File: config.mk
export PLATFORM = ihp-sg13g2
export DESIGN_NAME = shift_unit_pipe
export DESIGN_NICKNAME = d
export VERILOG_FILES = /design/src/rtl/shift_pkg.sv /design/src/rtl/shift_stage.sv /design/src/rtl/shift_unit_pipe.sv
export SDC_FILE = /design/constraint.sdc
export NUM_CORES = 1
export LEC_CHECK = 0
export ABC_AREA = 1
export BUFFER_PORTS_ARGS = -buffer_cell sg13g2_buf_2
export CORE_ASPECT_RATIO = 1.4
export CORE_MARGIN = 30
export CORE_UTILIZATION = 60
export CTS_CLUSTER_SIZE = 5
export DETAILED_ROUTE_END_ITERATION = 10
export PLACE_DENSITY = 0.84
export SLEW_MARGIN = 20
export SYNTH_ARGS = -nofsm -noshare
export SYNTH_HDL_FRONTEND = slang
export SYNTH_SLANG_ARGS = --single-unit
File: constraint.sdc
create_clock -name clk -period 2.87 [get_ports clk]
set_input_delay 0.1435 -clock clk [delete_from_list [all_inputs] [get_ports clk]]
set_output_delay 0.1435 -clock clk [all_outputs]
set_load 0.05 [all_outputs]
File: src/rtl/shift_pkg.sv
// Shared definitions for the pipelined shifter: mode encodings, mode legality
// and the placement of pipeline register banks along the stage chain.
package shift_pkg;

  localparam logic [2:0] MODE_LSL = 3'd0;
  localparam logic [2:0] MODE_LSR = 3'd1;
  localparam logic [2:0] MODE_ASL = 3'd2;
  localparam logic [2:0] MODE_ASR = 3'd3;
  localparam logic [2:0] MODE_ROL = 3'd4;
  localparam logic [2:0] MODE_ROR = 3'd5;

  function automatic logic mode_legal(input logic [2:0] mode);
    return (mode <= MODE_ROR);
  endfunction

  // True when a register bank sits after chain position idx; banks are spread
  // evenly and the last one always terminates the chain.
  function automatic logic reg_after(input int idx, input int nstages, input int pipe);
    logic hit;
    hit = 1'b0;
    for (int b = 0; b < pipe; b++) begin
      if ((((b + 1) * nstages) / pipe) - 1 == idx) hit = 1'b1;
    end
    return hit;
  endfunction

endpackage

File: src/rtl/shift_stage.sv
// One combinational step of the barrel shifter: when enabled, shifts/rotates by
// 2**K with the fill for the mode, tracking carry-out and ASL sign overflow.
module shift_stage
  import shift_pkg::*;
#(
  parameter int WIDTH = 8,
  parameter int K     = 0
) (
  input  logic             en,
  input  logic [2:0]       mode,
  input  logic [WIDTH-1:0] data,
  input  logic             carry,
  input  logic             ovf,
  output logic [WIDTH-1:0] res_data,
  output logic             res_carry,
  output logic             res_ovf
);

  localparam int N   = 2 ** K;
  // Bits that pass through the sign position during this step, capped at the word.
  localparam int WIN = (N + 1 > WIDTH) ? WIDTH : N + 1;

  logic [WIDTH-1:0] lsl, lsr, asr, rol, ror;
  logic [WIN-1:0]   top;
  logic             top_mixed;

  always_comb begin
    lsl       = data << N;
    lsr       = data >> N;
    asr       = $unsigned($signed(data) >>> N);
    rol       = (data << N) | (data >> (WIDTH - N));
    ror       = (data >> N) | (data << (WIDTH - N));
    top       = data[WIDTH-1 -: WIN];
    top_mixed = (top != {WIN{data[WIDTH-1]}});

    res_data  = data;
    res_carry = carry;
    res_ovf   = ovf;
    if (en) begin
      case (mode)
        MODE_LSL: begin
          res_data  = lsl;
          res_carry = data[WIDTH-N];
        end
        MODE_ASL: begin
          res_data  = lsl;
          res_carry = data[WIDTH-N];
          res_ovf   = ovf | top_mixed;
        end
        MODE_LSR: begin
          res_data  = lsr;
          res_carry = data[N-1];
        end
        MODE_ASR: begin
          res_data  = asr;
          res_carry = data[N-1];
        end
        MODE_ROL: begin
          res_data  = rol;
          res_carry = rol[0];
        end
        MODE_ROR: begin
          res_data  = ror;
          res_carry = ror[WIDTH-1];
        end
        default: ;
      endcase
    end
  end

endmodule

File: src/rtl/shift_unit_pipe.sv
// Pipelined barrel shifter/rotator with a valid/ready stream on both sides.
// All register banks advance together whenever the output is free or consumed.
module shift_unit_pipe
  import shift_pkg::*;
#(
  parameter int WIDTH = 8,
  parameter int PIPE  = 2
) (
  input  logic                   clk,
  input  logic                   rst,
  input  logic                   in_valid,
  output logic                   in_ready,
  input  logic [WIDTH-1:0]       in_data,
  input  logic [$clog2(WIDTH):0] in_shamt,
  input  logic [2:0]             in_mode,
  output logic                   out_valid,
  input  logic                   out_ready,
  output logic [WIDTH-1:0]       out_data,
  output logic                   out_carry,
  output logic                   out_ovf,
  output logic                   out_err
);

  localparam int SHW = $clog2(WIDTH) + 1;

  typedef struct packed {
    logic             valid;
    logic [WIDTH-1:0] data;
    logic [SHW-1:0]   shamt;
    logic [2:0]       mode;
    logic             carry;
    logic             ovf;
    logic             err;
  } beat_t;

  beat_t head;
  beat_t tail;
  logic  adv;
  logic  tail_unused;

  always_comb begin
    head       = '0;
    head.valid = in_valid;
    head.data  = in_data;
    head.shamt = in_shamt;
    head.mode  = in_mode;
    head.err   = ~mode_legal(in_mode);
  end

  // The shift-by-WIDTH step goes first so the ASL overflow window only ever
  // sees original operand bits, never zero fill from smaller steps.
  for (genvar j = 0; j < SHW; j++) begin : g_chain
    localparam int K = SHW - 1 - j;

    beat_t            cur;
    beat_t            comb;
    beat_t            nxt;
    logic [WIDTH-1:0] st_data;
    logic             st_carry;
    logic             st_ovf;

    if (j == 0) begin : g_head
      assign cur = head;
    end else begin : g_link
      assign cur = g_chain[j-1].nxt;
    end

    shift_stage #(.WIDTH(WIDTH), .K(K)) u_stage (
      .en        (cur.shamt[K]),
      .mode      (cur.mode),
      .data      (cur.data),
      .carry     (cur.carry),
      .ovf       (cur.ovf),
      .res_data  (st_data),
      .res_carry (st_carry),
      .res_ovf   (st_ovf)
    );

    always_comb begin
      comb       = cur;
      comb.data  = st_data;
      comb.carry = st_carry;
      comb.ovf   = st_ovf;
    end

    if (reg_after(j, SHW, PIPE)) begin : g_reg
      always_ff @(posedge clk or posedge rst) begin
        if (rst)      nxt <= '0;
        else if (adv) nxt <= comb;
      end
    end else begin : g_wire
      assign nxt = comb;
    end
  end

  assign tail        = g_chain[SHW-1].nxt;
  assign tail_unused = ^{tail.shamt, tail.mode};

  assign out_valid = tail.valid;
  assign out_data  = tail.data;
  assign out_carry = tail.carry;
  assign out_ovf   = tail.ovf;
  assign out_err   = tail.err;

  assign adv      = out_ready | ~out_valid;
  assign in_ready = adv;

endmodule

==> results of run 1 <==
## cells in the mapped netlist (5+ instances only)
master / count
a21oi_1: 32
a22oi_1: 15
buf_1: 6
dfrbpq_1: 29
inv_1: 38
inv_2: 5
nand2_1: 63
nand2b_1: 8
nand3_1: 17
nor2_1: 27
nor3_1: 6
o21ai_1: 39
## routing by layer
| metal | vias up | wire length (um) | GRT usage (%) |
|---|---|---|---|
| Metal5 | - | 0 | 0 |
| Metal1 | 1125 | - | - |
| Metal3 | 121 | 2930 | 7.51 |
| Metal2 | 1004 | 4080 | 15.7 |
| Metal4 | 0 | 669 | 0.0949 |
## state kept, by name, summed over array words and instances (netlist names)
register     count
g_chain.nxt     17
out_carry        1
out_data         8
out_err          1
out_ovf          1
out_valid        1
## path summary, 6_finish.rpt
kind	to	slack [ns]	depth (start not counted)
setup / recovery	in_ready	1.55	5
hold / removal	g_chain[1].nxt[7]	0.11	3
setup reg to reg	out_data[4]	1.56	11
hold reg to reg	g_chain[1].nxt[18]	0.29	2
max in group asynchronous	out_carry	2.04	4
min in group asynchronous	g_chain[1].nxt[0]	0.28	2
## per-stage QoR
step | util [%] | total power, mW
floorplan | - | 0.944
finish | 69.1 | 1.26
global route | 69.1 | 1.33
detailed placement | 66.6 | 1.05
CTS | 69.1 | 1.27
global placement | 66.6 | 1.04
## area by class of cell
cell class                 instances  area [um2]
timing repair buffer              48         405
sequential                        29        1420
fill                             337        1850
clock inverter                     3        16.3
inverter                          44         254
multi-input combinational        221        1890
clock buffer                       9         131
## power by group through the flow
stage / clock, mW / combinational [mW] / sequential, mW
CTS: 0.221 / 0.369 / 0.678
detailed placement: 0 / 0.368 / 0.683
finish: 0.214 / 0.367 / 0.678
global route: 0.237 / 0.405 / 0.685
floorplan: 0 / 0.197 / 0.747
global placement: 0 / 0.361 / 0.679
## cells by family after synthesis
| kind of cell | count (synthesis) | share of synthesized area, % |
|---|---|---|
| AOI/OAI and AO/OA | 86 | 21.9 |
| buffers and inverters | 55 | 10.0 |
| DFF | 29 | 38.6 |
| muxes | 1 | 0.493 |
| and+or+nand+nor | 134 | 29.0 |
## worst max-delay path, stage by stage, from the launching register on
cell and delay, ns:
dfrbpq_1 0.19, nor2b_1 0.15, inv_1 0.13, buf_1 0.16, buf_1 0.17, buf_2 0.17
==> impl_results.md, run 1 <==
* Hold Slack at 0.106 ns
* Hold Vio Cnt, Final at 0
* I/O Buffers at 31
* Netlist cell types at 23
* Final period util at 46.1%
* # nets final at 372
* Post-Syn Area at 3680 um2
* Slew @ Worst Pin at 0.373 ns
* Sw Ratio at 30.5%
* Gr ovfl total at 0
* Die Ht at 153 um
* Critical path class: register to output port
* Dominant cells by area after synthesis: dfrbpq_1 39%, nand2_1 12%, o21ai_1 9.6%, a21oi_1 7.9%, inv_1 5.6%
* Post-route DRC at 0
* Area leader, netlist: dfrbpq_1
* Max Cap Violations at 0
* Post-route antenna net violation count at 0
* Root Buffer: buf_4
* Place WS at 1.49 ns
* Commonest non-fill, non-tap cell in the layout: nand2_1
* Clk buf depth at 2
* DR pass1 iterations at 4
* Outcome: finished clean
* Core Footprint at 5970 um2
* Leak at 130 nW
* HPWL after DPL at 6400 um
* #FFs+latches synth at 29
* Fmax at 756 MHz
* Main synth FF type: dfrbpq_1
* Hold Crit Class: input port to register
* Post-CTS sizing at 0
* Crit path from: out_valid
* Yosys warnings at 1
* Syn Area/Cell at 12.1 um2
* Initial core utilization at 61.7%
* Reg clk slew, reported paths at 0.04 ns
* Htree depth at 3
* Final Setup Violations at 0
* Sw Pwr at 0.384 mW
* Tapcells at 0
* Crit end category: output port
* Clock Latency Late Sink at 0.22 ns
* First-pass GRT wire length at 12100 um
* Commonest non-fill, non-tap cells in the layout: 63 x nand2_1, 41 x inv_1, 39 x o21ai_1
* Sequential share of the synthesized area at 38.6%
* Detailed router's first-iteration violation count at 196
* Routability cong. at 0.502
* Post-synth top area share at 38.6%
* Largest net degree at the start of global routing at 9
* CTS Hold Bufs at 0
* Non-filler cells, final at 354
* Vias at 2250
* Initial antenna violation count at 0
* Placed instance area at 3970 um2
* Register share of total power at 53.9%
* Routed wire length at 7680 um
* RSZ-0062 raised after global routing: false
* Rows at 24
* CP arrival at 1.18 ns
* Drt via density at 6.36
* Placed Cells incl. Taps at 342
* Final Skew at 0.00479 ns
* Combinational Power Share at 29.2%
* Design area at 4120 um2
* Startpoint Class: register
* Clock group share of total power at 17.0%
* Setup TNS at 0 ns
* Critical Path RT at 2.73 ns
* Overall Global Routing Usage at 5.60%
* CTS tree: done
* CP max FO at 8
* CTS Buf Count at 9
* Die ar. at 19300 um2
* Post-CTS Repair Setup Buffers at 0
* N_diodes at 0
* Cell Int Power at 0.875 mW
* PwrDens at 305 nW/um2
* Syn Nets at 324
* Clk sink count at 29
* Mapped Cells at 305
* R2R Path Start: g_chain[1].nxt[4]
* Hold path startpoint: in_shamt[1]
* Share of layout cells above drive strength 1 at 14.1%
* Relative slew slack at 85.1%
* Chip width at 126 um
* Fin crit period at 1.32 ns
* WL per Instance at 21.7 um
* Max-fanout violation count at 0
* Peak supply drop at 2.44 mV
* Worst Slack Setup Final at 1.55 ns
* Vias in the first global route at 1976
* Max-slew violation count at 0
* Area grow syn2layout at 11.9%
* Ports at 32
Power figures use the tool's default switching activity.
==> inputs of run 2 (changes only) <==
- ABC_AREA: 1 -> 0
- CORE_UTILIZATION: 60 -> 53
- PLACE_DENSITY: 0.84 -> 0.78
- clock period: 2.87 -> 1.14 ns (I/O delays scaled with it)
==> run 2 against run 1 <==
Largest power group unchanged. Highest routed layer is now Metal5. Clock-buffer cell count is the same. Total power grew to 2.7 times the previous value. Via count grew 8.0%. Critical path type is now register to register. Cell count shrank 0.85%. Global-route usage grew 0.40 points.
==> impl_results.md, run 2 <==
* Post-Syn Area at 4060 um2
* Share of layout cells above drive strength 1 at 19.4%
* Number of flip-flops in the largest register at 17
* Hold Vio Cnt, Final at 0
* WL per Instance at 26.6 um
* Htree depth at 3
* Initial core utilization at 54.1%
* Proportion of synthesized area in mux cells at 9.13%
* Rows at 27
* Overall Global Routing Usage at 6.00%
* Post-route DRC at 0
* Clk buf depth at 2
* Syn Nets at 293
* Post-route antenna net violation count at 0
* Metal4 Use GR at 0.360%
* HPWL after DPL at 7570 um
* Placed instance area at 4450 um2
* GR Util Metal3 at 7.41%
* Hold Slack at 0.0319 ns
* Startpoint Class: register
* Combinational family with the most area after synthesis: simple AND/OR/NAND/NOR gates
* Slew @ Worst Pin at 0.209 ns
* Critical path class: register to register
* Initial antenna violation count at 0
* # nets final at 369
* I/O Buffers at 31
* Sequential share of the synthesized area at 35.0%
* Fmax at 905 MHz
* Biggest register: g_chain.nxt
* Final Skew at 0.00513 ns
* Ports at 32
* CP dominant cell by count: a221oi_1
* Drt via density at 6.92
* #FFs+latches synth at 29
* Relative slew slack at 91.7%
* R2R cell count at 7
* Yosys warnings at 1
* Overall Power at 3.36 mW
* Area leader, netlist: dfrbpq_1
* Outcome: finished clean
* Post-synthesis compound-gate area fraction at 23.0%
* Root Buffer: buf_4
* PwrDens at 720 nW/um2
* Fin crit period at 1.10 ns
* Dominant cells by area after synthesis: dfrbpq_1 35%, o21ai_1 6.7%, mux2_1 6.3%, a221oi_1 5.7%, a21o_1 4.1%
* CTS Buf Count at 9
* Post-synth top area share at 35.0%
* Reg clk slew, reported paths at 0.04 ns
* Clock Latency Late Sink at 0.22 ns
* Reg-to-reg setup timing slack at 0.04 ns
* Metal4 wire length at 1150 um
* Slowest CP cell: dfrbpq_2
* Vias at 2429
* Gr ovfl total at 0
* Routed wire length at 9350 um
* Area grow syn2layout at 15.3%
* CP arrival at 1.18 ns
* CP max FO at 6
* Metal2 Routed Length at 4860 um
* Post-Route Utilization at 62.4%
* Metal2 Track Usage GR at 17.5%
* Die Ht at 164 um
* First-pass GRT wire length at 14600 um
* Max-slew violation count at 0
* Clk sink count at 29
* Simple-gate share of the synthesized area at 23.0%
* Peak supply drop at 6.13 mV
* Critical Path RT at 1.22 ns
* Core Footprint at 7500 um2
* Fillers at 423
* Design area at 4680 um2
* Hold Crit Class: input port to register
* Syn Area/Cell at 14.8 um2
* XOR/XNOR share of the synthesized area at 0.358%
* Final Setup Violations at 0
* Synth top cells by count: 30 x o21ai_1, 29 x dfrbpq_1, 22 x nand2_1, 18 x nor2_1, 17 x a21oi_1
* DR pass1 iterations at 5
* CP Cell Sequence: buf_1, and2_1, a21o_1, a221oi_1, buf_2, xnor2_1, a221oi_1
* Netlist cell types at 32
* Leak at 197 nW
* Commonest non-fill, non-tap cells in the layout: 42 x buf_2, 41 x buf_1, 30 x o21ai_1
* Metal3 WL at 3310 um
* Worst hold stages at 2
* Crit end category: register
* Largest net degree at the start of global routing at 9
* Most frequent cell after synthesis: o21ai_1
* Die ar. at 21900 um2
* N_diodes at 0
* Vias in the first global route at 2243
* Routability cong. at 0.556
* CTS tree: done
* Chip width at 134 um
* Max Cap Violations at 0
* Max incr delay on CP at 0.20 ns
* Final period util at 96.9%
* Main synth FF type: dfrbpq_1
* Max-fanout violation count at 0
* GRT Max-Usage Layer: Metal2
* Commonest non-fill, non-tap cell in the layout: buf_2
* Detailed router's first-iteration violation count at 207
* Tapcells at 0
* Mapped Cells at 274
## run 2: worst paths after layout
kind / start / endpoint
worst max-delay path: g_chain[1].nxt[4] / out_ovf
worst min-delay path: in_valid / g_chain[1].nxt[18]
worst max register to register: g_chain[1].nxt[4] / out_ovf
worst min register to register: out_carry / out_carry
max in group asynchronous: rst / out_data[4]
min in group asynchronous: rst / g_chain[1].nxt[7]
## run 2: critical path: cells and delay by family, from the launching register on
| family | cells | cell delay [ns] |
|---|---|---|
| compound gates | 3 | 0.40 |
| xor+xnor | 1 | 0.08 |
| buf+inv | 2 | 0.21 |
| flops | 1 | 0.20 |
| simple gates | 1 | 0.08 |
## run 2: report_power, final
part	internal [mW]	switching (mW)
logic	0.454	0.645
clock network	0.296	0.244
registers	1.62	0.109
total	2.37	0.999
## run 2: logic make-up after synthesis
kind of cell | Yosys count
simple gates | 105
compound gates | 86
buf+inv | 35
flops | 29
mux | 18
xor+xnor | 1
## run 2: repair_timing
item	in CTS	in global routing
endpoints found under the setup margin	0	8
resized for setup	0	7
endpoints found under the hold margin	1	0
hold buffers	1	0
setup buffers	0	5
## run 2: stage by stage
stage               instances  setup WS [ns]  TNS, ns
detailed placement        333         0.0231        0
CTS                       346        0.00878        0
floorplan                 274         0.0186        0
global placement          333         0.0448        0
finish                    351         0.0352        0
global route              351        -0.0229  -0.0268
## run 2: final cells by class
class | count | area, um2 | share of cell area (%)
repair buffers | 89 | 786 | 16.8
clock inverters | 3 | 16.3 | 0.349
inverters | 11 | 63.5 | 1.36
flip-flops and latches | 29 | 1430 | 30.5
clock buffers | 9 | 131 | 2.79
multi-input cells | 210 | 2250 | 48.2
## run 2: per-layer routing
metal   up-vias  part of all wire (%)
Metal5        -                  0.31
Metal4        3                    12
Metal2     1079                    52
Metal3      173                    35
Metal1     1174                     -
==> inputs of run 3 (changes only) <==
- CELL_PAD_IN_SITES_DETAIL_PLACEMENT: default -> 1
- CELL_PAD_IN_SITES_GLOBAL_PLACEMENT: default -> 1
- CORE_UTILIZATION: 53 -> 42
- PLACE_DENSITY: 0.78 -> default
- PLACE_DENSITY_LB_ADDON: default -> 0.1
==> run 3 against run 2 <==
Sequential power about the same. Critical endpoint is now out_data[6]. Global-route usage about the same. Utilization decreased by 12 points. Critical path type unchanged.
==> impl_results.md, run 3 (synthesis results as in run 2) <==
* Outcome: finished clean
* Number of flip-flops in the largest register at 17
* Max-slew violation count at 0
* Cell Int Power at 2.37 mW
* Routability cong. at 0.501
* RSZ-0062 raised after global routing: true
* I/O Buffers at 31
* Relative slew slack at 89.4%
* Critical path class: register to register
* Ports at 32
* Sequential cell area at 1430 um2
* Fillers at 696
* Max-fanout violation count at 0
* Vias in the first global route at 2365
* Slew @ Worst Pin at 0.265 ns
* HPWL after DPL at 8950 um
* Combinational Power Share at 32.9%
* Gr ovfl total at 0
* Max Cap Violations at 0
* Initial antenna violation count at 0
* Commonest non-fill, non-tap cell in the layout: buf_2
* N_diodes at 0
* Final Skew at 0.00611 ns
* Overall Global Routing Usage at 6.02%
* PwrDens at 725 nW/um2
* Largest net degree at the start of global routing at 9
* CTS Buf Count at 9
* Share of layout cells above drive strength 1 at 20.2%
* Routed wire length at 11100 um
* Post-route antenna net violation count at 0
* Hold Slack at 0.0257 ns
* R2R cell count at 6
* Non-filler cells, final at 356
* Chip width at 143 um
* Area grow syn2layout at 17.0%
* Register share of total power at 50.6%
* Clk buf depth at 2
* DR pass1 iterations at 4
* R2R Path Start: g_chain[1].nxt[3]
* Commonest non-fill, non-tap cells in the layout: 44 x buf_2, 43 x buf_1, 30 x o21ai_1
* CTS tree: done
* Hold Vio Cnt, Final at 0
* First-pass GRT wire length at 16400 um
* Worst hold stages at 2
* Detailed router's first-iteration violation count at 195
* Rows at 30
* Post-Route Utilization at 50.7%
* Area of the multi-input gates at 2270 um2
* Initial core utilization at 43.3%
* Final Setup Violations at 0
* Leak at 275 nW
* Htree depth at 3
* Startpoint Class: register
* CP arrival at 1.21 ns
* Hold Crit Class: input port to register
* Die Ht at 176 um
* Hold EP: g_chain[1].nxt[18]
* Placed Cells incl. Taps at 335
* Die ar. at 25200 um2
* Reg clk slew, reported paths at 0.04 ns
* Biggest register: g_chain.nxt
* Core Footprint at 9360 um2
* Critical Path RT at 1.25 ns
* Reg-to-reg setup timing slack at 0.03 ns
* Sw Ratio at 31.0%
* Clk sink count at 29
* Clock Latency Late Sink at 0.22 ns
* Fmax at 901 MHz
* Crit end category: register
* Hold path startpoint: in_valid
* RR Endpoint: out_data[6]
* CP max FO at 7
* # nets final at 374
* Root Buffer: buf_4
* Clock group share of total power at 16.6%
* WL per Instance at 31.1 um
* Final period util at 97.3%
* Vias at 2375
* Peak supply drop at 4.93 mV
* Sw Pwr at 1.07 mW
* Drt via density at 6.67
* Tapcells at 0
* Post-route DRC at 0
* Fin crit period at 1.11 ns
-- run 3: cell types whose count changed in the layout (fill, tap and decap cells not counted) --
| cell | change |
|---|---|
| buf_1 | +2 |
| nor2b_2 | +1 |
| buf_2 | +2 |
| nor2b_1 | -1 |
| inv_2 | -1 |
| dlygate4sd3_1 | +1 |
| inv_4 | +1 |
| nor4_1 | -1 |
| nor4_2 | +1 |
-- run 3: layout make-up --
cell class / count / share of cell area (%)
multi-input cells: 210 / 47.8
flip-flops and latches: 29 / 30.1
repair buffers: 94 / 17.6
clock buffers: 9 / 2.75
inverters: 11 / 1.42
clock inverters: 3 / 0.344
-- run 3: metrics by stage --
stage | setup TNS [ns] | cell area [um2] | power (mW) | setup slack, ns
final | 0 | 4740 | 3.44 | 0.0305
after global routing | -0.0551 | 4740 | 3.61 | -0.0274
after CTS | 0 | 4640 | 3.43 | 0.00487
after detailed placement | -0.0365 | 4460 | 2.85 | -0.0361
after global placement | -0.000689 | 4460 | 2.83 | -0.000689
after floorplan | 0 | 4060 | 2.50 | 0.0186
-- run 3: worst max-delay path: stages (launching register included) --
cell      delay [ns]
dfrbpq_1        0.22
buf_2           0.14
buf_1           0.11
nor2_1          0.11
a221oi_1        0.11
a221oi_1        0.20
a21o_1          0.11
-- run 3: what timing repair did --
item | CTS | global route
hold endpoints to repair | 2 | 0
hold buffers | 2 | 0
setup buffers | 0 | 7
gates resized for setup | 2 | 12
cloned | 0 | 0
pin swaps | 0 | 5
setup endpoints to repair | 2 | 7
-- run 3: worst max path at each step --
stage | to | slack [ns] | cells past startpoint | from
6_report | out_data[6] | 0.03 | 6 | g_chain[1].nxt[3]
5_1_grt | out_data[6] | -0.03 | 6 | g_chain[1].nxt[3]
4_1_cts | out_carry | 0.005 | 6 | g_chain[1].nxt[5]
3_5_place_dp | out_carry | -0.04 | 6 | g_chain[1].nxt[7]
3_3_place_gp | out_carry | -0.0007 | 6 | g_chain[1].nxt[7]
2_1_floorplan | g_chain[1].nxt[3] | 0.02 | 4 | out_valid
-- run 3: power groups by stage --
stage	combinational, mW	sequential [mW]	clock (mW)
6_report	1.13	1.74	0.570
5_1_grt	1.22	1.76	0.632
4_1_cts	1.11	1.73	0.587
3_5_place_dp	1.10	1.75	0
3_3_place_gp	1.09	1.74	0
2_1_floorplan	0.623	1.88	0
-- run 3: per-layer routing --
metal   wire length, um  part of all wire [%]  global-route usage [%]
Metal5                0                     0                       0
Metal4              651                   5.9                   0.430
Metal3             3890                    35                    7.39
Metal2             6530                    59                    17.3
